Note: the PDK is modified. The flow below ran on IHP SG13G2 with a modified .lib file, in which the cells' delays, pin capacitances and power were randomly rescaled. The results are therefore not those of the original IHP SG13G2. The other PDK files (.lef, .gds, wire RC) are unchanged.

[config.mk]
export PLATFORM = ihp-sg13g2
export DESIGN_NAME = proc_ctrl_fsm
export DESIGN_NICKNAME = d
export VERILOG_FILES = /design/src/rtl/proc_ctrl_pkg.sv /design/src/rtl/proc_ctrl_fsm_dec3to8.sv /design/src/rtl/proc_ctrl_fsm.sv
export SDC_FILE = /design/constraint.sdc
export NUM_CORES = 1
export LEC_CHECK = 0
export ABC_AREA = 1
export BUFFER_PORTS_ARGS = -buffer_cell sg13g2_buf_4
export CAP_MARGIN = 25
export CORE_AREA = 24 24 87 90
export CTS_CLUSTER_SIZE = 5
export DETAILED_ROUTE_END_ITERATION = 8
export DIE_AREA = 0 0 111 114
export LIB_FILES = /design/modified/sg13g2_stdcell_typ_1p20V_25C.lib
export PLACE_DENSITY = 0.73
export SYNTH_ARGS = -nofsm -noshare
export SYNTH_HDL_FRONTEND = slang
export SYNTH_SLANG_ARGS = --single-unit
export TNS_END_PERCENT = 100
[constraint.sdc]
create_clock -name clock -period 1.7 [get_ports clock]
set_input_delay 0.34 -clock clock [delete_from_list [all_inputs] [get_ports clock]]
set_output_delay 0.34 -clock clock [all_outputs]
set_load 0.05 [all_outputs]
[src/rtl/proc_ctrl_pkg.sv]
// Shared definitions for the multi-cycle processor control unit:
// opcodes, FSM state encoding and bus-source select bit positions.
package proc_ctrl_pkg;

    localparam logic [2:0] OP_MV   = 3'b000;
    localparam logic [2:0] OP_MVI  = 3'b001;
    localparam logic [2:0] OP_ADD  = 3'b010;
    localparam logic [2:0] OP_SUB  = 3'b011;
    localparam logic [2:0] OP_LD   = 3'b100;
    localparam logic [2:0] OP_ST   = 3'b101;
    localparam logic [2:0] OP_MVNZ = 3'b110;
    localparam logic [2:0] OP_NOP  = 3'b111;

    typedef enum logic [2:0] {
        IDLE,
        F_ADDR,
        F_WAIT,
        F_IR,
        T1,
        T2,
        T3
    } state_t;

    localparam int SEL_MEM = 0;
    localparam int SEL_G   = 1;
    localparam int SEL_R0  = 2;
    localparam int SEL_R7  = 9;
    localparam int SEL_DIN = 10;

    function automatic logic is_alu(input logic [2:0] op);
        return (op == OP_ADD) || (op == OP_SUB);
    endfunction

endpackage

[src/rtl/proc_ctrl_fsm_dec3to8.sv]
// 3-bit register index to 8-bit one-hot decoder.
module dec3to8 (
    input  logic [2:0] idx,
    output logic [7:0] onehot
);

    always_comb begin
        onehot      = '0;
        onehot[idx] = 1'b1;
    end

endmodule

[src/rtl/proc_ctrl_fsm.sv]
// Multi-cycle fetch/execute control unit for the 16-bit bus processor.
// Define PROC_CTRL_MVNZ_EN to execute opcode 110 as mvnz; otherwise it is a nop.
module proc_ctrl_fsm
    import proc_ctrl_pkg::*;
(
    input  logic        clock,
    input  logic        reset,
    input  logic        run,
    input  logic [15:0] din,
    input  logic        mem_ready,
    input  logic        g_nz,
    output logic [10:0] bus_sel,
    output logic [7:0]  r_in,
    output logic        a_in,
    output logic        g_in,
    output logic        alu_sub,
    output logic        addr_in,
    output logic        dout_in,
    output logic        w_d,
    output logic        pc_inc,
    output logic        done
);

`ifdef PROC_CTRL_MVNZ_EN
    localparam logic MVNZ_EN = 1'b1;
`else
    localparam logic MVNZ_EN = 1'b0;
`endif

    state_t     state;
    logic [8:0] ir;
    logic [2:0] op;
    logic [2:0] sel_idx;
    logic       sel_use_x;
    logic       use_reg;
    logic [7:0] dec_x;
    logic [7:0] dec_sel;
    logic       unused_bits;

    assign op          = ir[8:6];
    assign unused_bits = ^{din[15:9], g_nz};

    // Only the first operand read of add/sub and the store data phase source R[X].
    assign sel_use_x = ((state == T1) && is_alu(op)) || ((state == T2) && (op == OP_ST));
    assign sel_idx   = sel_use_x ? ir[5:3] : ir[2:0];

    dec3to8 u_dec_x (
        .idx    (ir[5:3]),
        .onehot (dec_x)
    );

    dec3to8 u_dec_sel (
        .idx    (sel_idx),
        .onehot (dec_sel)
    );

    always_ff @(posedge clock or posedge reset) begin
        if (reset) begin
            state <= IDLE;
            ir    <= '0;
        end else begin
            case (state)
                IDLE:   if (run) state <= F_ADDR;
                F_ADDR: state <= F_WAIT;
                F_WAIT: if (mem_ready) state <= F_IR;
                F_IR: begin
                    ir    <= din[8:0];
                    state <= T1;
                end
                T1: begin
                    if (done) state <= run ? F_ADDR : IDLE;
                    else      state <= T2;
                end
                T2: begin
                    if (done)                          state <= run ? F_ADDR : IDLE;
                    else if (is_alu(op) || mem_ready)  state <= T3;
                end
                T3:      state <= run ? F_ADDR : IDLE;
                default: state <= IDLE;
            endcase
        end
    end

    always_comb begin
        bus_sel          = '0;
        r_in             = '0;
        a_in             = 1'b0;
        g_in             = 1'b0;
        alu_sub          = 1'b0;
        addr_in          = 1'b0;
        dout_in          = 1'b0;
        w_d              = 1'b0;
        pc_inc           = 1'b0;
        done             = 1'b0;
        use_reg          = 1'b0;
        // din is a bus source for the datapath but this sequence never selects it
        bus_sel[SEL_DIN] = 1'b0;

        case (state)
            F_ADDR: begin
                bus_sel[SEL_R7] = 1'b1;
                addr_in         = 1'b1;
                pc_inc          = 1'b1;
            end
            T1: begin
                case (op)
                    OP_MV: begin
                        use_reg = 1'b1;
                        r_in    = dec_x;
                        done    = 1'b1;
                    end
                    OP_MVI: begin
                        bus_sel[SEL_R7] = 1'b1;
                        addr_in         = 1'b1;
                        pc_inc          = 1'b1;
                    end
                    OP_ADD, OP_SUB: begin
                        use_reg = 1'b1;
                        a_in    = 1'b1;
                    end
                    OP_LD, OP_ST: begin
                        use_reg = 1'b1;
                        addr_in = 1'b1;
                    end
                    OP_MVNZ: begin
                        done = 1'b1;
                        if (MVNZ_EN && g_nz) begin
                            use_reg = 1'b1;
                            r_in    = dec_x;
                        end
                    end
                    OP_NOP:  done = 1'b1;
                    default: done = 1'b1;
                endcase
            end
            T2: begin
                if (is_alu(op)) begin
                    use_reg = 1'b1;
                    g_in    = 1'b1;
                    alu_sub = op[0];
                end else if (op == OP_ST) begin
                    use_reg = 1'b1;
                    dout_in = 1'b1;
                    w_d     = 1'b1;
                    done    = mem_ready;
                end
            end
            T3: begin
                if (is_alu(op)) bus_sel[SEL_G]   = 1'b1;
                else            bus_sel[SEL_MEM] = 1'b1;
                r_in = dec_x;
                done = 1'b1;
            end
            default: ;
        endcase

        if (use_reg) bus_sel[SEL_R0 +: 8] = dec_sel;
    end

endmodule

[ihp-sg13g2_excerpts/config.mk]
# Some lines of ihp-sg13g2/config.mk
# The design's config.mk overrides what is set with ?=.
export DONT_USE_CELLS += \
sg13g2_lgcp_1 \
sg13g2_sighold \
sg13g2_slgcp_1 \
sg13g2_dfrbp_2
export IO_PLACER_V ?= Metal2
export IO_PLACER_H ?= Metal3
export MIN_ROUTING_LAYER    ?= Metal2
export MAX_ROUTING_LAYER    ?= Metal5
[ihp-sg13g2_excerpts/tech.lef]
# Some lines of ihp-sg13g2/lef/sg13g2_tech.lef
LAYER Metal1
  TYPE ROUTING ;
  DIRECTION HORIZONTAL ;
  PITCH 0.42 ;
  WIDTH 0.16 ;
END Metal1
LAYER Metal2
  TYPE ROUTING ;
  DIRECTION VERTICAL ;
  PITCH 0.48 ;
  WIDTH 0.20 ;
END Metal2
LAYER Metal3
  TYPE ROUTING ;
  DIRECTION HORIZONTAL ;
  PITCH 0.42 ;
  WIDTH 0.20 ;
END Metal3
LAYER Metal4
  TYPE ROUTING ;
  DIRECTION VERTICAL ;
  PITCH 0.48 ;
  WIDTH 0.20 ;
END Metal4
LAYER Metal5
  TYPE ROUTING ;
  DIRECTION HORIZONTAL ;
  PITCH 0.42 ;
  WIDTH 0.20 ;
END Metal5
# Some lines of ihp-sg13g2/lef/sg13g2_stdcell.lef
SITE CoreSite
  CLASS CORE ;
  SIZE 0.48 BY 3.78 ;
END CoreSite
[ihp-sg13g2_excerpts/setRC.tcl]
# Some lines of ihp-sg13g2/setRC.tcl
# kohm/um and pF/um, for estimates until the routed wires are extracted.
set_layer_rc -layer Metal2 -resistance 2.53519E-03 -capacitance 1.69121E-04
set_layer_rc -layer Metal3 -resistance 1.54329E-03 -capacitance 1.82832E-04
set_layer_rc -layer Metal4 -resistance 6.31424E-04 -capacitance 1.66454E-04
set_layer_rc -layer Metal5 -resistance 6.84051E-04 -capacitance 8.57431E-05
set_wire_rc -signal -resistance 2.07259E-03 -capacitance 1.73072E-04
set_wire_rc -clock -resistance 2.48603E-03 -capacitance 1.44812E-04
[ihp-sg13g2_excerpts/modified/cells.lib]
/* modified .lib (not the original values) */
/* An excerpt, not the whole library; the values are the modified ones that the flow read. It holds,
   for a selection of cell families, the type with the most total area after synthesis (run 1). It
   also covers part of the worst setup path after synthesis (run 1). Delay tables are given for some
   arcs of that path, cut to the rows and columns near its slews and loads. Further tables are
   examples, with their first few index points only. Everything else is left out. */
/* /design/modified/sg13g2_stdcell_typ_1p20V_25C.lib (modified) */
library (sg13g2_stdcell_typ_1p20V_25C) {
  delay_model : table_lookup;
  capacitive_load_unit (1,pf);
  leakage_power_unit : "1pW";
  time_unit : "1ns";
  voltage_unit : "1V";
  input_threshold_pct_fall : 50;
  input_threshold_pct_rise : 50;
  nom_voltage : 1.2;
  output_threshold_pct_fall : 50;
  output_threshold_pct_rise : 50;
  slew_lower_threshold_pct_fall : 20;
  slew_lower_threshold_pct_rise : 20;
  slew_upper_threshold_pct_fall : 80;
  slew_upper_threshold_pct_rise : 80;
  power_lut_template (POWER_7x7ds1) {
    variable_1 : input_transition_time;
    variable_2 : total_output_net_capacitance;
  }
  lu_table_template (TIMING_DELAY_7x7ds1) {
    variable_1 : input_net_transition;
    variable_2 : total_output_net_capacitance;
  }
  power_lut_template (passive_POWER_7x1ds1) {
    variable_1 : input_transition_time;
  }
  cell (sg13g2_a21oi_1) {
    area : 9.072;
    cell_leakage_power : 65.2519;
    pin (Y) {
      direction : "output";
      function : "!((A1*A2)+B1)";
      timing () {
        related_pin : "A1";
        timing_sense : negative_unate;
        timing_type : combinational;
        cell_rise (TIMING_DELAY_7x7ds1) {
          index_1 ("0.0186, 0.0966, 0.174");
          index_2 ("0.001, 0.0234");
          values ( \
            "0.0361209, 0.137601", \
            "0.0559388, 0.162595", \
            "0.0667872, 0.183608" \
          );
        }
      }
    }
    pin (A1) {
      direction : "input";
      capacitance : 0.00301392;
    }
    pin (A2) {
      direction : "input";
      capacitance : 0.00304949;
    }
    pin (B1) {
      direction : "input";
      capacitance : 0.00287829;
    }
  }
  cell (sg13g2_buf_1) {
    area : 7.2576;
    cell_leakage_power : 45.23;
    pin (X) {
      direction : "output";
      function : "A";
      timing () {
        related_pin : "A";
        timing_sense : positive_unate;
        timing_type : combinational;
        cell_rise (TIMING_DELAY_7x7ds1) {
          index_1 ("0.0186, 0.0966, 0.174");
          index_2 ("0.001, 0.0234");
          values ( \
            "0.0516889, 0.119928", \
            "0.0862933, 0.155197", \
            "0.10794, 0.17761" \
          );
        }
      }
    }
    pin (A) {
      direction : "input";
      capacitance : 0.00264817;
    }
  }
  cell (sg13g2_dfrbpq_1) {
    area : 48.9888;
    cell_leakage_power : 260.363;
    pin (Q) {
      direction : "output";
      function : "IQ";
      timing () {
        related_pin : "CLK";
        timing_sense : non_unate;
        timing_type : rising_edge;
        cell_rise (TIMING_DELAY_7x7ds1) {
          index_1 ("0.0186, 0.0966, 0.174");
          index_2 ("0.001, 0.0234");
          values ( \
            "0.15006, 0.212694", \
            "0.186128, 0.249314", \
            "0.21077, 0.27384" \
          );
        }
      }
    }
    pin (CLK) {
      direction : "input";
      capacitance : 0.00227114;
      internal_power () {
        rise_power (passive_POWER_7x1ds1) {
          index_1 ("0.0186, 0.0966");
          values ( \
            "0.00773276, 0.00746235" \
          );
        }
      }
    }
    pin (D) {
      direction : "input";
      capacitance : 0.00116409;
    }
    pin (RESET_B) {
      direction : "input";
      capacitance : 0.00417106;
    }
    ff (IQ,IQN) {
      clear : "RESET_B'";
      clocked_on : "CLK";
      next_state : "D";
    }
  }
  cell (sg13g2_inv_1) {
    area : 5.4432;
    cell_leakage_power : 30.8716;
    pin (Y) {
      direction : "output";
      function : "!(A)";
      timing () {
        related_pin : "A";
        timing_sense : negative_unate;
        timing_type : combinational;
        cell_fall (TIMING_DELAY_7x7ds1) {
          index_1 ("0.0186, 0.0966, 0.174, 0.3294, 0.6408");
          index_2 ("0.001, 0.0234");
          values ( \
            "0.0278373, 0.101007", \
            "0.0555579, 0.16499", \
            "0.0705695, 0.212653", \
            "0.0895553, 0.283976", \
            "0.115593, 0.389329" \
          );
        }
      }
    }
    pin (A) {
      direction : "input";
      capacitance : 0.00252336;
    }
  }
  cell (sg13g2_inv_2) {
    area : 7.2576;
    pin (Y) {
      direction : "output";
      function : "!(A)";
      timing () {
        related_pin : "A";
        timing_sense : negative_unate;
        timing_type : combinational;
        cell_fall (TIMING_DELAY_7x7ds1) {
          index_1 ("0.0186, 0.0966, 0.174");
          index_2 ("0.001, 0.0468");
          values ( \
            "0.0242239, 0.100334", \
            "0.0479053, 0.164149", \
            "0.0601471, 0.211666" \
          );
        }
      }
    }
    pin (A) {
      direction : "input";
      capacitance : 0.00499389;
    }
  }
  cell (sg13g2_mux2_1) {
    area : 18.144;
    cell_leakage_power : 110.853;
    pin (X) {
      direction : "output";
      function : "(!S*A0)+(S*A1)";
      timing () {
        related_pin : "A0";
        timing_sense : positive_unate;
        timing_type : combinational;
        cell_rise (TIMING_DELAY_7x7ds1) {
          index_1 ("0.0186, 0.0966, 0.174");
          index_2 ("0.001, 0.0234");
          values ( \
            "0.0637652, 0.120764", \
            "0.0924288, 0.149696", \
            "0.111934, 0.169922" \
          );
        }
      }
    }
    pin (A0) {
      direction : "input";
      capacitance : 0.00211322;
    }
    pin (A1) {
      direction : "input";
      capacitance : 0.0021923;
    }
    pin (S) {
      direction : "input";
      capacitance : 0.00383824;
    }
  }
  cell (sg13g2_nand2_1) {
    area : 7.2576;
    cell_leakage_power : 29.2484;
    pin (Y) {
      direction : "output";
      function : "!(A*B)";
      internal_power () {
        related_pin : "B";
        rise_power (POWER_7x7ds1) {
          index_1 ("0.0186, 0.0966");
          index_2 ("0.001, 0.0234, 0.039");
          values ( \
            "0.00145779, 0.00156805, 0.00154961", \
            "0.00134379, 0.00146632, 0.0014702" \
          );
        }
      }
    }
    pin (A) {
      direction : "input";
      capacitance : 0.00274163;
    }
    pin (B) {
      direction : "input";
      capacitance : 0.00282921;
    }
  }
  cell (sg13g2_nand2b_1) {
    area : 9.072;
    pin (Y) {
      direction : "output";
      function : "!(!A_N*B)";
      timing () {
        related_pin : "B";
        timing_sense : negative_unate;
        timing_type : combinational;
        cell_fall (TIMING_DELAY_7x7ds1) {
          index_1 ("0.0186, 0.0966");
          index_2 ("0.001, 0.0234");
          values ( \
            "0.0340699, 0.119255", \
            "0.0550522, 0.151169" \
          );
        }
      }
    }
    pin (A_N) {
      direction : "input";
      capacitance : 0.00213007;
    }
    pin (B) {
      direction : "input";
      capacitance : 0.0028741;
    }
  }
  cell (sg13g2_nand3_1) {
    area : 9.072;
    pin (Y) {
      direction : "output";
      function : "!(A*B*C)";
      timing () {
        related_pin : "C";
        timing_sense : negative_unate;
        timing_type : combinational;
        cell_rise (TIMING_DELAY_7x7ds1) {
          index_1 ("0.0186, 0.0966, 0.174, 0.3294");
          index_2 ("0.001, 0.0234");
          values ( \
            "0.0282479, 0.0863047", \
            "0.0555782, 0.125633", \
            "0.0713517, 0.157678", \
            "0.0923904, 0.208435" \
          );
        }
      }
    }
    pin (A) {
      direction : "input";
      capacitance : 0.00273578;
    }
    pin (B) {
      direction : "input";
      capacitance : 0.00285902;
    }
    pin (C) {
      direction : "input";
      capacitance : 0.00283021;
    }
  }
  cell (sg13g2_nor2_1) {
    area : 7.2576;
    cell_leakage_power : 51.4126;
    pin (Y) {
      direction : "output";
      function : "!(A+B)";
      internal_power () {
        related_pin : "B";
        rise_power (POWER_7x7ds1) {
          index_1 ("0.0186, 0.0966");
          index_2 ("0.001, 0.0234, 0.039");
          values ( \
            "0.00161027, 0.00191146, 0.00191327", \
            "0.00155014, 0.00172886, 0.00175447" \
          );
        }
      }
    }
    pin (A) {
      direction : "input";
      capacitance : 0.00234132;
    }
    pin (B) {
      direction : "input";
      capacitance : 0.00224768;
    }
  }
  cell (sg13g2_nor2_2) {
    area : 10.8864;
    pin (Y) {
      direction : "output";
      function : "!(A+B)";
      timing () {
        related_pin : "B";
        timing_sense : negative_unate;
        timing_type : combinational;
        cell_rise (TIMING_DELAY_7x7ds1) {
          index_1 ("0.0186, 0.0966");
          index_2 ("0.001, 0.0234");
          values ( \
            "0.039758, 0.127126", \
            "0.0660287, 0.17055" \
          );
        }
      }
    }
    pin (A) {
      direction : "input";
      capacitance : 0.00446856;
    }
    pin (B) {
      direction : "input";
      capacitance : 0.00431533;
    }
  }
  cell (sg13g2_o21ai_1) {
    area : 9.072;
    cell_leakage_power : 70.9184;
    pin (Y) {
      direction : "output";
      function : "!((A1+A2)*B1)";
      timing () {
        related_pin : "A1";
        timing_sense : negative_unate;
        timing_type : combinational;
        cell_rise (TIMING_DELAY_7x7ds1) {
          index_1 ("0.0186, 0.0966, 0.174");
          index_2 ("0.001, 0.0234, 0.039");
          values ( \
            "0.0568153, 0.190083, 0.281336", \
            "0.0810461, 0.217627, 0.309121", \
            "0.0968014, 0.2412, 0.333029" \
          );
        }
      }
    }
    pin (A1) {
      direction : "input";
      capacitance : 0.00350641;
    }
    pin (A2) {
      direction : "input";
      capacitance : 0.00347422;
    }
    pin (B1) {
      direction : "input";
      capacitance : 0.00333802;
    }
  }
  cell (sg13g2_tielo) {
    area : 7.2576;
    cell_leakage_power : 43.386;
    pin (L_LO) {
      direction : "output";
      function : "0";
    }
  }
}
# results with the modified .lib
# ---- Cells and area after synthesis (run 1), for the excerpt's cell types
# lib_cell n area_um2
set synth_cells_by_type {}
lappend synth_cells_by_type {dfrbpq_1 12 587.9}
lappend synth_cells_by_type {nor2_1 23 166.9}
lappend synth_cells_by_type {nand2_1 22 159.7}
lappend synth_cells_by_type {a21oi_1 13 117.9}
lappend synth_cells_by_type {inv_1 15 81.6}
lappend synth_cells_by_type {nand3_1 8 72.6}
lappend synth_cells_by_type {o21ai_1 5 45.4}
lappend synth_cells_by_type {inv_2 6 43.5}
lappend synth_cells_by_type {mux2_1 2 36.3}
lappend synth_cells_by_type {nor2_2 3 32.7}
lappend synth_cells_by_type {buf_1 4 29.0}
lappend synth_cells_by_type {nand2b_1 3 27.2}
lappend synth_cells_by_type {tielo 1 7.3}
lappend synth_cells_by_type {{other types (6)} 16 163.3}
lappend synth_cells_by_type {total 133 1571.2}

# ---- Cell delays on the worst setup path before layout (run 1)
# OpenSTA, ideal clock, no wires.
dict set report synth_path_start {
  path_type {register to output}
  launch_clock_arrival_ns 0.0000
}
# lib_cell arc edge_in_out input_transition_ns load_cap_pF cell_delay_ns
set synth_path_arcs {}
lappend synth_path_arcs {dfrbpq_1 {CLK -> Q} {rise -> rise} 0.0000 0.0103 0.1675}
lappend synth_path_arcs {inv_2 {A -> Y} {rise -> fall} 0.0509 0.0159 0.0642}
lappend synth_path_arcs {nor2_2 {B -> Y} {fall -> rise} 0.0496 0.0109 0.0919}
lappend synth_path_arcs {inv_1 {A -> Y} {rise -> fall} 0.0862 0.0046 0.0684}
lappend synth_path_arcs {nor2_1 {B -> Y} {fall -> rise} 0.0466 0.0526 0.4464}
lappend synth_path_arcs {inv_1 {A -> Y} {rise -> fall} 0.5652 0.0049 0.1536}
lappend synth_path_arcs {nand3_1 {C -> Y} {fall -> rise} 0.1324 0.0086 0.0893}
lappend synth_path_arcs {nand2b_1 {B -> Y} {rise -> fall} 0.0674 0.0088 0.0791}
lappend synth_path_arcs {nor2_1 {B -> Y} {fall -> rise} 0.0613 0.0500 0.4361}
dict set report synth_capture {
  arrival_time_ns 1.5966
  t_required_ns 1.3600
  setup_slack_ns -0.2366
}

# results with the modified .lib
==> impl_metrics.csv, run 1 <==
group,metric,value,unit
global_routing,grt_max_degree,9,
worst_setup_path,ff2ff_setup_slack,0.59,ns
routing,dr.pass1.iters,4,
sta,finalHoldViolCount,0,
worst_setup_path,reg2regPathDepth,10,
routing,wl_per_cell,21.4,um
power_and_ir_drop,internal_power,0.685,mW
worst_setup_path,r2r_end,"state[0]",
synthesis,yosysWarningCount,1,
sta,hold_slack,0.302,ns
worst_setup_path,crit_chain,"inv_2, nand3_1, nor2_2, inv_2, nand2_2, o21ai_1, inv_2, nand2_2, o21ai_1, buf_4",
global_routing,grt_pass1_wl,5770,um
power_and_ir_drop,p_leak,71.4,nW
worst_setup_path,worstPathArrival,1.29,ns
worst_setup_path,cp_num_buf_inv,4,
clocking,clock_sinks,12,
worst_setup_path,critPathSlowestCell,"dfrbpq_1",
worst_setup_path,crit_top_cell,"inv_2",
synthesis,postSynthCellCount,133,
routing,ant_nets,0,
worst_setup_path,max_stage_delay,0.20,ns
worst_setup_path,end_kind,"output port",
routing,drc,0,
clocking,ctsHtreeMaxLevel,1,
power_and_ir_drop,ir_drop,0.00460,V
synthesis,synth_area,1570,um^2
sta,finalCritPeriodShare,0.960,
synthesis,synth_top_flop_cell,"dfrbpq_1",
synthesis,avgSynthCellArea,11.8,um^2
sta,slew_viol_final,0,
worst_setup_path,cp-start-kind,"flip-flop",
cells_and_area,area_delta_synth_final,47.8,%
clocking,root_buffer,"buf_2",
worst_setup_path,crit_fanout,6,
sta,fanout_violations,0,
floorplanning,coreArea,3800,um^2
floorplanning,die_w,111,um
power_and_ir_drop,p_sw,0.597,mW
sta,fin_tns_setup,0,ns
clocking,cts_tree,"done",
routing,vias,1012,
hold_path,hold_class,"reg -> reg",
floorplanning,tap-cell-count,0,
cells_and_area,utilization,0.611,
cells_and_area,n_antenna_cell,0,
global_routing,grtUsageTotal,0.0404,
placed_design,portBuffers,38,
routing,wl,3930,um
power_and_ir_drop,powerDensity,552,nW/um^2
worst_setup_path,cp.required,1.36,ns
placed_design,gp_congestion,0.541,
global_routing,grt_pass1_vias,988,
hold_path,hold_path_end,"ir[1]",
placed_design,dpl.hpwl,3240,um
clocking,cts-buffers-inserted,3,
run,cap_violations,0,
synthesis,synth_common_cells,"23 x nor2_1, 22 x nand2_1, 15 x inv_1",
routing,drt-initial-drc-count,81,
clocking,clk_path_buf_depth,2,
sta,worst_pin_slew,0.196,ns
synthesis,ys_seq_area_frac,0.374,
global_routing,antenna_found_initial,0,
synthesis,yosysMostFrequentCell,"nor2_1",
sta,setup-violations-final,0,
power_and_ir_drop,swShare,0.466,
cells_and_area,fin_nets,206,
synthesis,synth_top_cell_area_share,0.374,
global_routing,overflow,0,
sta,period_minus_slack,1.63,ns
sta,slew_headroom,0.922,
worst_setup_path,critical_path_class,"reg -> out",
power_and_ir_drop,clkPwrFrac,0.066,
floorplanning,rows,16,
hold_path,hold_start,"ir[1]",
clocking,worstSkewPairLatency,0.17,ns
power_and_ir_drop,power_frac_seq,0.374,
synthesis,synth_nets,154,
clocking,cts.clk_slew.worst_paths,0.06,ns
synthesis,ys_ff_latch,12,
floorplanning,initial_utilization,0.413,
status,status,"finished, final reports clean",
cells_and_area,fillers,216,
power_and_ir_drop,combinationalPowerShare,0.560,
floorplanning,die_y,114,um
synthesis,yosys-top-cells-area,"dfrbpq_1 37%, nor2_1 11%, nand2_1 10%",
synthesis,synth_cell_type_count,19,
floorplanning,ios,48,
worst_setup_path,r2r-start,"ir[7]",
hold_path,holdPathStages,2,
synthesis,synth_largest_area_cell,"dfrbpq_1",
cells_and_area,drive_gt1_frac,0.397,
floorplanning,die_area,12700,um^2
routing,vias_per_cell,5.50,
worst_setup_path,path_delay_family,"buffers and inverters",
sta,fin_skew,0.00557,ns
sta,max_freq,613,MHz
-- how the worst max path moves through the flow --
stage                  start    endpoint  slack (ns)  cells after the start
floorplan           state[1]  bus_sel[2]       -0.08                      8
global placement    state[2]  bus_sel[9]        0.22                     11
detailed placement  state[2]  bus_sel[4]        0.22                     11
CTS                 state[2]  bus_sel[4]        0.03                     10
global route           ir[7]  bus_sel[9]       -0.07                     10
finish                 ir[7]  bus_sel[9]        0.07                     10
-- area by class of cell --
cell class                      instances  area (um^2)  area share
Clock inverter                          1         5.44     0.00234
Tie cell                                1         7.26     0.00313
Timing Repair Buffer                   51          684       0.295
Inverter                               22          145      0.0625
Clock buffer                            3         27.2      0.0117
Multi-Input combinational cell         94          860       0.370
Sequential cell                        12          593       0.255
-- state kept, by name (all words and copies together), names as in the netlist --
register / cells
ir: 9
state: 3
-- cell families (layout without fill, tap and decap cells) --
kind of cell,count (synthesis),count (layout),share of synthesized area
simple gates,73,73,0.378
buf+inv,26,77,0.110
compound gates,19,19,0.111
flops,12,12,0.374
mux,2,2,0.0231
other cells,1,1,0.00462
-- layer usage --
| metal | part of all wire | track usage | wire length (um) | up-vias |
|---|---|---|---|---|
| Metal5 | 0 | 0 | 0 | - |
| Metal4 | 0.033 | 0 | 129 | 0 |
| Metal3 | 0.45 | 0.0642 | 1770 | 29 |
| Metal2 | 0.52 | 0.103 | 2030 | 452 |
| Metal1 | - | - | - | 531 |
-- cells in the final DEF, fill, tap and decap left out, types with 5 or more instances in the layout --
cell type,count
nor2_2,11
nor2_1,15
nor3_1,10
a21oi_1,13
nand3_1,8
nand2_1,16
inv_2,7
nand2_2,8
inv_1,15
buf_4,34
buf_1,12
dfrbpq_1,9
o21ai_1,5
-- per-stage QoR --
stage	power [mW]	area, um^2	instances	worst slack [ns]
2_1_floorplan	0.901	1580	133	-0.0837
3_3_place_gp	1.09	2130	171	0.222
3_5_place_dp	1.12	2130	171	0.223
4_1_cts	1.20	2160	175	0.0260
5_1_grt	1.38	2320	184	-0.0730
6_report	1.28	2320	184	0.0676
-- power groups by stage --
| stage | logic, mW | registers [mW] | clock network, mW |
|---|---|---|---|
| 2_1_floorplan | 0.439 | 0.463 | 0 |
| 3_3_place_gp | 0.612 | 0.480 | 0 |
| 3_5_place_dp | 0.628 | 0.488 | 0 |
| 4_1_cts | 0.631 | 0.483 | 0.0866 |
| 5_1_grt | 0.794 | 0.495 | 0.0951 |
| 6_report | 0.718 | 0.479 | 0.0849 |
-- worst min-delay path: stages, from the launching register on --
cell      delay [ns]
dfrbpq_1        0.19
inv_1           0.05
a21oi_1         0.04
-- repair_timing --
item                       4_1_cts  5_1_grt
resized for setup                0       21
setup endpoints to repair        0        8
setup buffers                    0        9
hold buffers                     0        0
Power figures use the tool's default switching activity.
==> run 2: changes to the inputs <==
--- a/config.mk
+++ b/config.mk
@@ -5,7 +5,7 @@
 export SDC_FILE = /design/constraint.sdc
 export NUM_CORES = 1
 export LEC_CHECK = 0
-export ABC_AREA = 1
+export ABC_CLOCK_PERIOD_IN_PS = 1700
 export BUFFER_PORTS_ARGS = -buffer_cell sg13g2_buf_4
 export CAP_MARGIN = 25
 export CORE_AREA = 24 24 87 90
@@ -13,8 +13,9 @@
 export DETAILED_ROUTE_END_ITERATION = 8
 export DIE_AREA = 0 0 111 114
 export LIB_FILES = /design/modified/sg13g2_stdcell_typ_1p20V_25C.lib
-export PLACE_DENSITY = 0.73
+export PLACE_DENSITY = 0.79
 export SYNTH_ARGS = -nofsm -noshare
 export SYNTH_HDL_FRONTEND = slang
+export SYNTH_HIERARCHICAL = 1
 export SYNTH_SLANG_ARGS = --single-unit
 export TNS_END_PERCENT = 100
# results with the modified .lib
==> run 2 against run 1 <==
  * Via count shrank 6.8%
  * Clock-buffer cell count is the same
  * Hold slack worse by 0.0098 ns
  * Cell count fell by 4.3%
==> impl_metrics.csv, run 2 <==
group,metric,value,unit
status,status,"finished, final reports clean",
cells_and_area,multi_input_area,1130,um^2
floorplanning,ios,48,
hold_path,hold_start,"ir[2]",
cells_and_area,top_register,"ir",
worst_setup_path,cp_num_buf_inv,1,
cells_and_area,drive_gt1_frac,0.364,
worst_setup_path,crit_fanout,6,
worst_setup_path,crit_chain,"nand3b_1, mux2_1, nor2_2, mux2_2, nor2b_2, and2_1, and2_1, buf_8",
clocking,worstSkewPairLatency,0.17,ns
sta,layout_setup_ws,0.0591,ns
sta,fin_skew,0.00594,ns
routing,metal3_length,1500,um
power_and_ir_drop,power.total,1.44,mW
worst_setup_path,r2r_end,"ir[3]",
hold_path,hold_class,"reg -> reg",
worst_setup_path,crit_top_cell,"and2_1",
sta,slew_viol_final,0,
worst_setup_path,r2r-start,"state[0]",
cells_and_area,final_common_cell,"buf_4",
worst_setup_path,cp-start-kind,"flip-flop",
routing,drc,0,
floorplanning,coreArea,3800,um^2
worst_setup_path,reg2regPathDepth,5,
sta,slew_headroom,0.923,
synthesis,yosysMostFrequentCell,"and2_1",
floorplanning,rows,16,
worst_setup_path,max_stage_delay,0.19,ns
placed_design,placed_cell_area,2360,um^2
synthesis,synth_top_cell_area_share,0.329,
worst_setup_path,worstPathArrival,1.30,ns
global_routing,antenna_found_initial,0,
power_and_ir_drop,ir_drop,0.00578,V
floorplanning,tap-cell-count,0,
hold_path,holdPathStages,1,
cells_and_area,area_delta_synth_final,38.7,%
floorplanning,initial_utilization,0.469,
worst_setup_path,critical_path_class,"reg -> out",
synthesis,synth_common_cells,"22 x and2_1, 14 x mux2_1, 13 x nor3_1",
placed_design,portBuffers,38,
floorplanning,die_y,114,um
routing,drt-initial-drc-count,49,
routing,vias,943,
placed_design,gp_congestion,0.523,
synthesis,synth_largest_area_cell,"dfrbpq_1",
sta,period_minus_slack,1.64,ns
sta,setup-violations-final,0,
hold_path,hold_path_end,"ir[2]",
clocking,clock_sinks,12,
placed_design,pre_cts_slack,0.148,ns
power_and_ir_drop,p_leak,66.0,nW
routing,wl_per_cell,22.3,um
cells_and_area,fillers,197,
sta,max_freq,609,MHz
sta,fanout_violations,0,
routing,metal2_length,2390,um
routing,dr.pass1.iters,4,
routing,route.top_layer_used,"Metal4",
cells_and_area,largest_reg_flops,9,
sta,worst_pin_slew,0.194,ns
synthesis,yosys-top-cells-area,"dfrbpq_1 33%, mux2_1 14%, and2_1 11%",
run,cap_violations,0,
floorplanning,die_area,12700,um^2
worst_setup_path,critPathSlowestCell,"dfrbpq_2",
synthesis,synth_nets,149,
worst_setup_path,cp.required,1.36,ns
synthesis,synth_area,1790,um^2
sta,finalCritPeriodShare,0.965,
worst_setup_path,path_delay_family,"simple AND/OR/NAND/NOR gates",
global_routing,grt_pass1_vias,957,
cells_and_area,reg_top3,"ir x9, state x3",
cells_and_area,final_cell_mix,"34 x buf_4, 21 x and2_1, 11 x mux2_1, 11 x nor3_1, 11 x buf_1",
cells_and_area,ff_latch_area,591,um^2
routing,vias_per_cell,5.36,
routing,wl_metal4,28,um
cells_and_area,design_area,2480,um^2
sta,fin_tns_setup,0,ns
worst_setup_path,end_kind,"output port",
global_routing,grtUsageTotal,0.0429,
cells_and_area,n_antenna_cell,0,
clocking,cts-buffers-inserted,3,
floorplanning,die_w,111,um
sta,rsz0062_at_grt,"true",
synthesis,ys_seq_area_frac,0.329,
global_routing,grt_max_degree,9,
synthesis,avgSynthCellArea,13.9,um^2
routing,wl,3920,um
synthesis,synth_top_flop_cell,"dfrbpq_1",
sta,hold_slack,0.292,ns
synthesis,synth_cell_type_count,27,
synthesis,postSynthCellCount,128,
clocking,cts_hold_buf,0,
synthesis,ys_ff_latch,12,
worst_setup_path,ff2ff_setup_slack,0.57,ns
sta,finalHoldViolCount,0,
cells_and_area,fin_nets,199,
routing,ant_nets,0,
global_routing,overflow,0,
synthesis,yosysWarningCount,5,
placed_design,dpl.hpwl,3360,um
global_routing,grt_pass1_wl,6100,um
clocking,cts_tree,"done",
clocking,root_buffer,"buf_2",
clocking,clk_path_buf_depth,2,
clocking,ctsHtreeMaxLevel,1,
power_and_ir_drop,powerDensity,581,nW/um^2
clocking,cts.clk_slew.worst_paths,0.06,ns
## run 2: power by group
part / total, mW / internal [mW] / switching (mW)
Sequential: 0.494 / 0.406 / 0.0886
Clock: 0.0813 / 0.0351 / 0.0462
Combinational: 0.862 / 0.367 / 0.496
Total: 1.44 / 0.808 / 0.630
## run 2: worst max-delay path by stage
stage          cells after the start         end  slack, ns     start
2_1_floorplan                      4         w_d        0.1  state[2]
3_3_place_gp                       8  bus_sel[5]       0.18     ir[7]
3_5_place_dp                       8  bus_sel[4]       0.15     ir[7]
4_1_cts                            8  bus_sel[4]       0.01     ir[7]
5_1_grt                            8  bus_sel[5]      -0.06     ir[7]
6_report                           8  bus_sel[5]       0.06     ir[7]
## run 2: through the flow
step | cells | utilization
floorplan | 128 | -
global placement | 170 | 0.621
detailed placement | 170 | 0.621
CTS | 175 | 0.632
global route | 176 | 0.651
finish | 176 | 0.651
## run 2: what timing repair did
action	4_1_cts	5_1_grt
setup buffers	2	1
hold endpoints to repair	0	0
setup endpoints to repair	6	11
gates cloned	0	0
pin swaps	0	4
gates resized for setup	0	14
## run 2: layer usage
layer,global-route usage,vias to the layer above
Metal1,-,535
Metal4,0,0
Metal3,0.0602,11
Metal2,0.120,397
Metal5,0,-
## run 2: area by class of cell
cell class | instances | area share
Clock buffer | 3 | 0.0110
Timing Repair Buffer | 49 | 0.270
Tie cell | 1 | 0.00293
Multi-Input combinational cell | 102 | 0.456
Sequential cell | 12 | 0.239
Inverter | 9 | 0.0212
## run 2: logic make-up after synthesis
logic type                after synthesis  share of synthesized area
buffers and inverters                  13                     0.0457
AOI/OAI and AO/OA                      15                     0.0853
muxes                                  14                      0.142
DFF                                    12                      0.329
xor gates and xnor gates                1                    0.00813
other                                   1                    0.00407
and+or+nand+nor                        72                      0.385
==> run 3: changes to the inputs <==
--- a/config.mk
+++ b/config.mk
@@ -14,6 +14,7 @@
 export DIE_AREA = 0 0 111 114
 export LIB_FILES = /design/modified/sg13g2_stdcell_typ_1p20V_25C.lib
 export PLACE_DENSITY = 0.79
+export RECOVER_POWER = 25
 export SYNTH_ARGS = -nofsm -noshare
 export SYNTH_HDL_FRONTEND = slang
 export SYNTH_HIERARCHICAL = 1
# results with the modified .lib
==> run 3 against run 2 <==
  * Cell count is the same
  * Combinational power is essentially flat
  * Sequential share of layout area is the same
  * Global-route usage is the same
  * Hold slack is essentially flat
  * Maximum frequency is essentially flat
  * Sequential power is essentially flat
  * Flip-flop and latch count is the same
  * Cell area is the same
  * Core utilization is the same
  * Largest cell class unchanged
  * Largest power group unchanged
==> impl_metrics.csv, run 3 (synthesis gave the netlist of run 2 again) <==
group,metric,value,unit
status,status,"finished, final reports clean",
cells_and_area,largest_reg_flops,9,
global_routing,grt_max_degree,9,
worst_setup_path,worstPathArrival,1.30,ns
worst_setup_path,critical_path_class,"reg -> out",
sta,period_minus_slack,1.64,ns
cells_and_area,final_common_cell,"buf_4",
power_and_ir_drop,power.total,1.44,mW
cells_and_area,top_register,"ir",
global_routing,antenna_found_initial,0,
sta,finalHoldViolCount,0,
floorplanning,tap-cell-count,0,
floorplanning,initial_utilization,0.469,
worst_setup_path,r2r-start,"state[0]",
worst_setup_path,crit_end,"bus_sel[5]",
floorplanning,rows,16,
cells_and_area,area_delta_synth_final,38.7,%
placed_design,gp_congestion,0.523,
sta,layout_setup_ws,0.0597,ns
global_routing,grt_util_metal4,0,
cells_and_area,final_cell_mix,"33 x buf_4, 21 x and2_1, 11 x mux2_1, 11 x nor3_1, 11 x buf_1",
routing,vias_per_cell,5.36,
worst_setup_path,cp-start-kind,"flip-flop",
clocking,cts.clk_slew.worst_paths,0.06,ns
placed_design,placed_cell_area,2360,um^2
power_and_ir_drop,ir_drop,0.00579,V
global_routing,grt_pass1_wl,6100,um
global_routing,busiest_layer,"Metal2",
floorplanning,ios,48,
global_routing,overflow,0,
floorplanning,die_y,114,um
clocking,ctsHtreeMaxLevel,1,
sta,rsz0062_at_grt,"true",
sta,finalCritPeriodShare,0.965,
placed_design,portBuffers,38,
cells_and_area,fillers,197,
global_routing,grt_pass1_vias,957,
sta,max_freq,610,MHz
clocking,worstSkewPairLatency,0.17,ns
worst_setup_path,ff2ff_setup_slack,0.57,ns
cells_and_area,utilization,0.651,
worst_setup_path,critPathLaunch,"ir[7]",
cells_and_area,n_antenna_cell,0,
global_routing,grtUsageTotal,0.0429,
worst_setup_path,end_kind,"output port",
sta,worst_pin_slew,0.194,ns
placed_design,dpl.hpwl,3360,um
routing,wl_per_cell,22.3,um
sta,fin_skew,0.00593,ns
routing,ant_nets,0,
clocking,root_buffer,"buf_2",
cells_and_area,reg_top3,"ir x9, state x3",
routing,drt-initial-drc-count,49,
power_and_ir_drop,p_leak,66.0,nW
cells_and_area,ff_latch_area,591,um^2
global_routing,grt_util_metal2,0.120,
worst_setup_path,r2r_end,"ir[3]",
power_and_ir_drop,powerDensity,581,nW/um^2
sta,slew_headroom,0.922,
placed_design,pre_cts_slack,0.148,ns
sta,fanout_violations,0,
clocking,cts-buffers-inserted,3,
routing,drc,0,
worst_setup_path,reg2regPathDepth,5,
clocking,clk_path_buf_depth,2,
routing,wl,3920,um
clocking,clock_sinks,12,
sta,setup-violations-final,0,
worst_setup_path,crit_fanout,6,
routing,vias,943,
cells_and_area,design_area,2480,um^2
hold_path,hold_class,"reg -> reg",
run,cap_violations,0,
floorplanning,coreArea,3800,um^2
worst_setup_path,cp.required,1.36,ns
cells_and_area,multi_input_area,1130,um^2
clocking,cts_tree,"done",
floorplanning,die_area,12700,um^2
global_routing,metal3_usage,0.0602,
routing,dr.pass1.iters,4,
sta,hold_slack,0.292,ns
cells_and_area,fin_nets,199,
sta,slew_viol_final,0,
floorplanning,die_w,111,um
cells_and_area,drive_gt1_frac,0.358,
run 3: changes by cell type in the layout (fill, tap and decap cells not counted), sizes merged:
cell and change:
dlygate4sd2 +1, buf -1
run 3: worst min-delay path by stage:
stage / start / to / slack [ns] / cells past startpoint
2_1_floorplan: ir[0] / ir[0] / 0.27 / 1
3_3_place_gp: ir[0] / ir[0] / 0.28 / 1
3_5_place_dp: ir[2] / ir[2] / 0.28 / 1
4_1_cts: ir[2] / ir[2] / 0.29 / 1
5_1_grt: ir[2] / ir[2] / 0.31 / 1
6_report: ir[2] / ir[2] / 0.29 / 1
run 3: area by class of cell:
class | instances | area share
Sequential cell | 12 | 0.239
Tie cell | 1 | 0.00293
Multi-Input combinational cell | 102 | 0.456
Clock buffer | 3 | 0.0110
Timing Repair Buffer | 49 | 0.270
Inverter | 9 | 0.0212
run 3: where the power goes:
group          total, mW  switching [mW]  internal [mW]
clock             0.0813          0.0462         0.0351
sequential         0.495          0.0887          0.406
combinational      0.862           0.496          0.366
total               1.44           0.631          0.807
run 3: per-stage QoR:
| stage | std cells | TNS, ns |
|---|---|---|
| 2_1_floorplan | 128 | 0 |
| 3_3_place_gp | 170 | 0 |
| 3_5_place_dp | 170 | 0 |
| 4_1_cts | 175 | 0 |
| 5_1_grt | 176 | -0.166 |
| 6_report | 176 | 0 |
run 3: repair_timing:
item / in CTS / in global routing
hold buffers: 0 / 0
gates resized for setup: 0 / 14
setup endpoints to repair: 6 / 11
pin swaps: 0 / 4
setup buffers: 2 / 1
run 3: critical path: stages (launching register included):
cell and delay (ns):
dfrbpq_2 0.19, nand3b_1 0.10, mux2_1 0.11, nor2_2 0.11
mux2_2 0.13, nor2b_2 0.15, and2_1 0.11, and2_1 0.13
buf_8 0.11
run 3: per-layer routing:
| metal | share of wire | wire [um] | up-vias |
|---|---|---|---|
| Metal4 | 0.0079 | 31 | 0 |
| Metal5 | 0 | 0 | - |
| Metal1 | - | - | 535 |
| Metal2 | 0.61 | 2390 | 397 |
| Metal3 | 0.38 | 1500 | 11 |
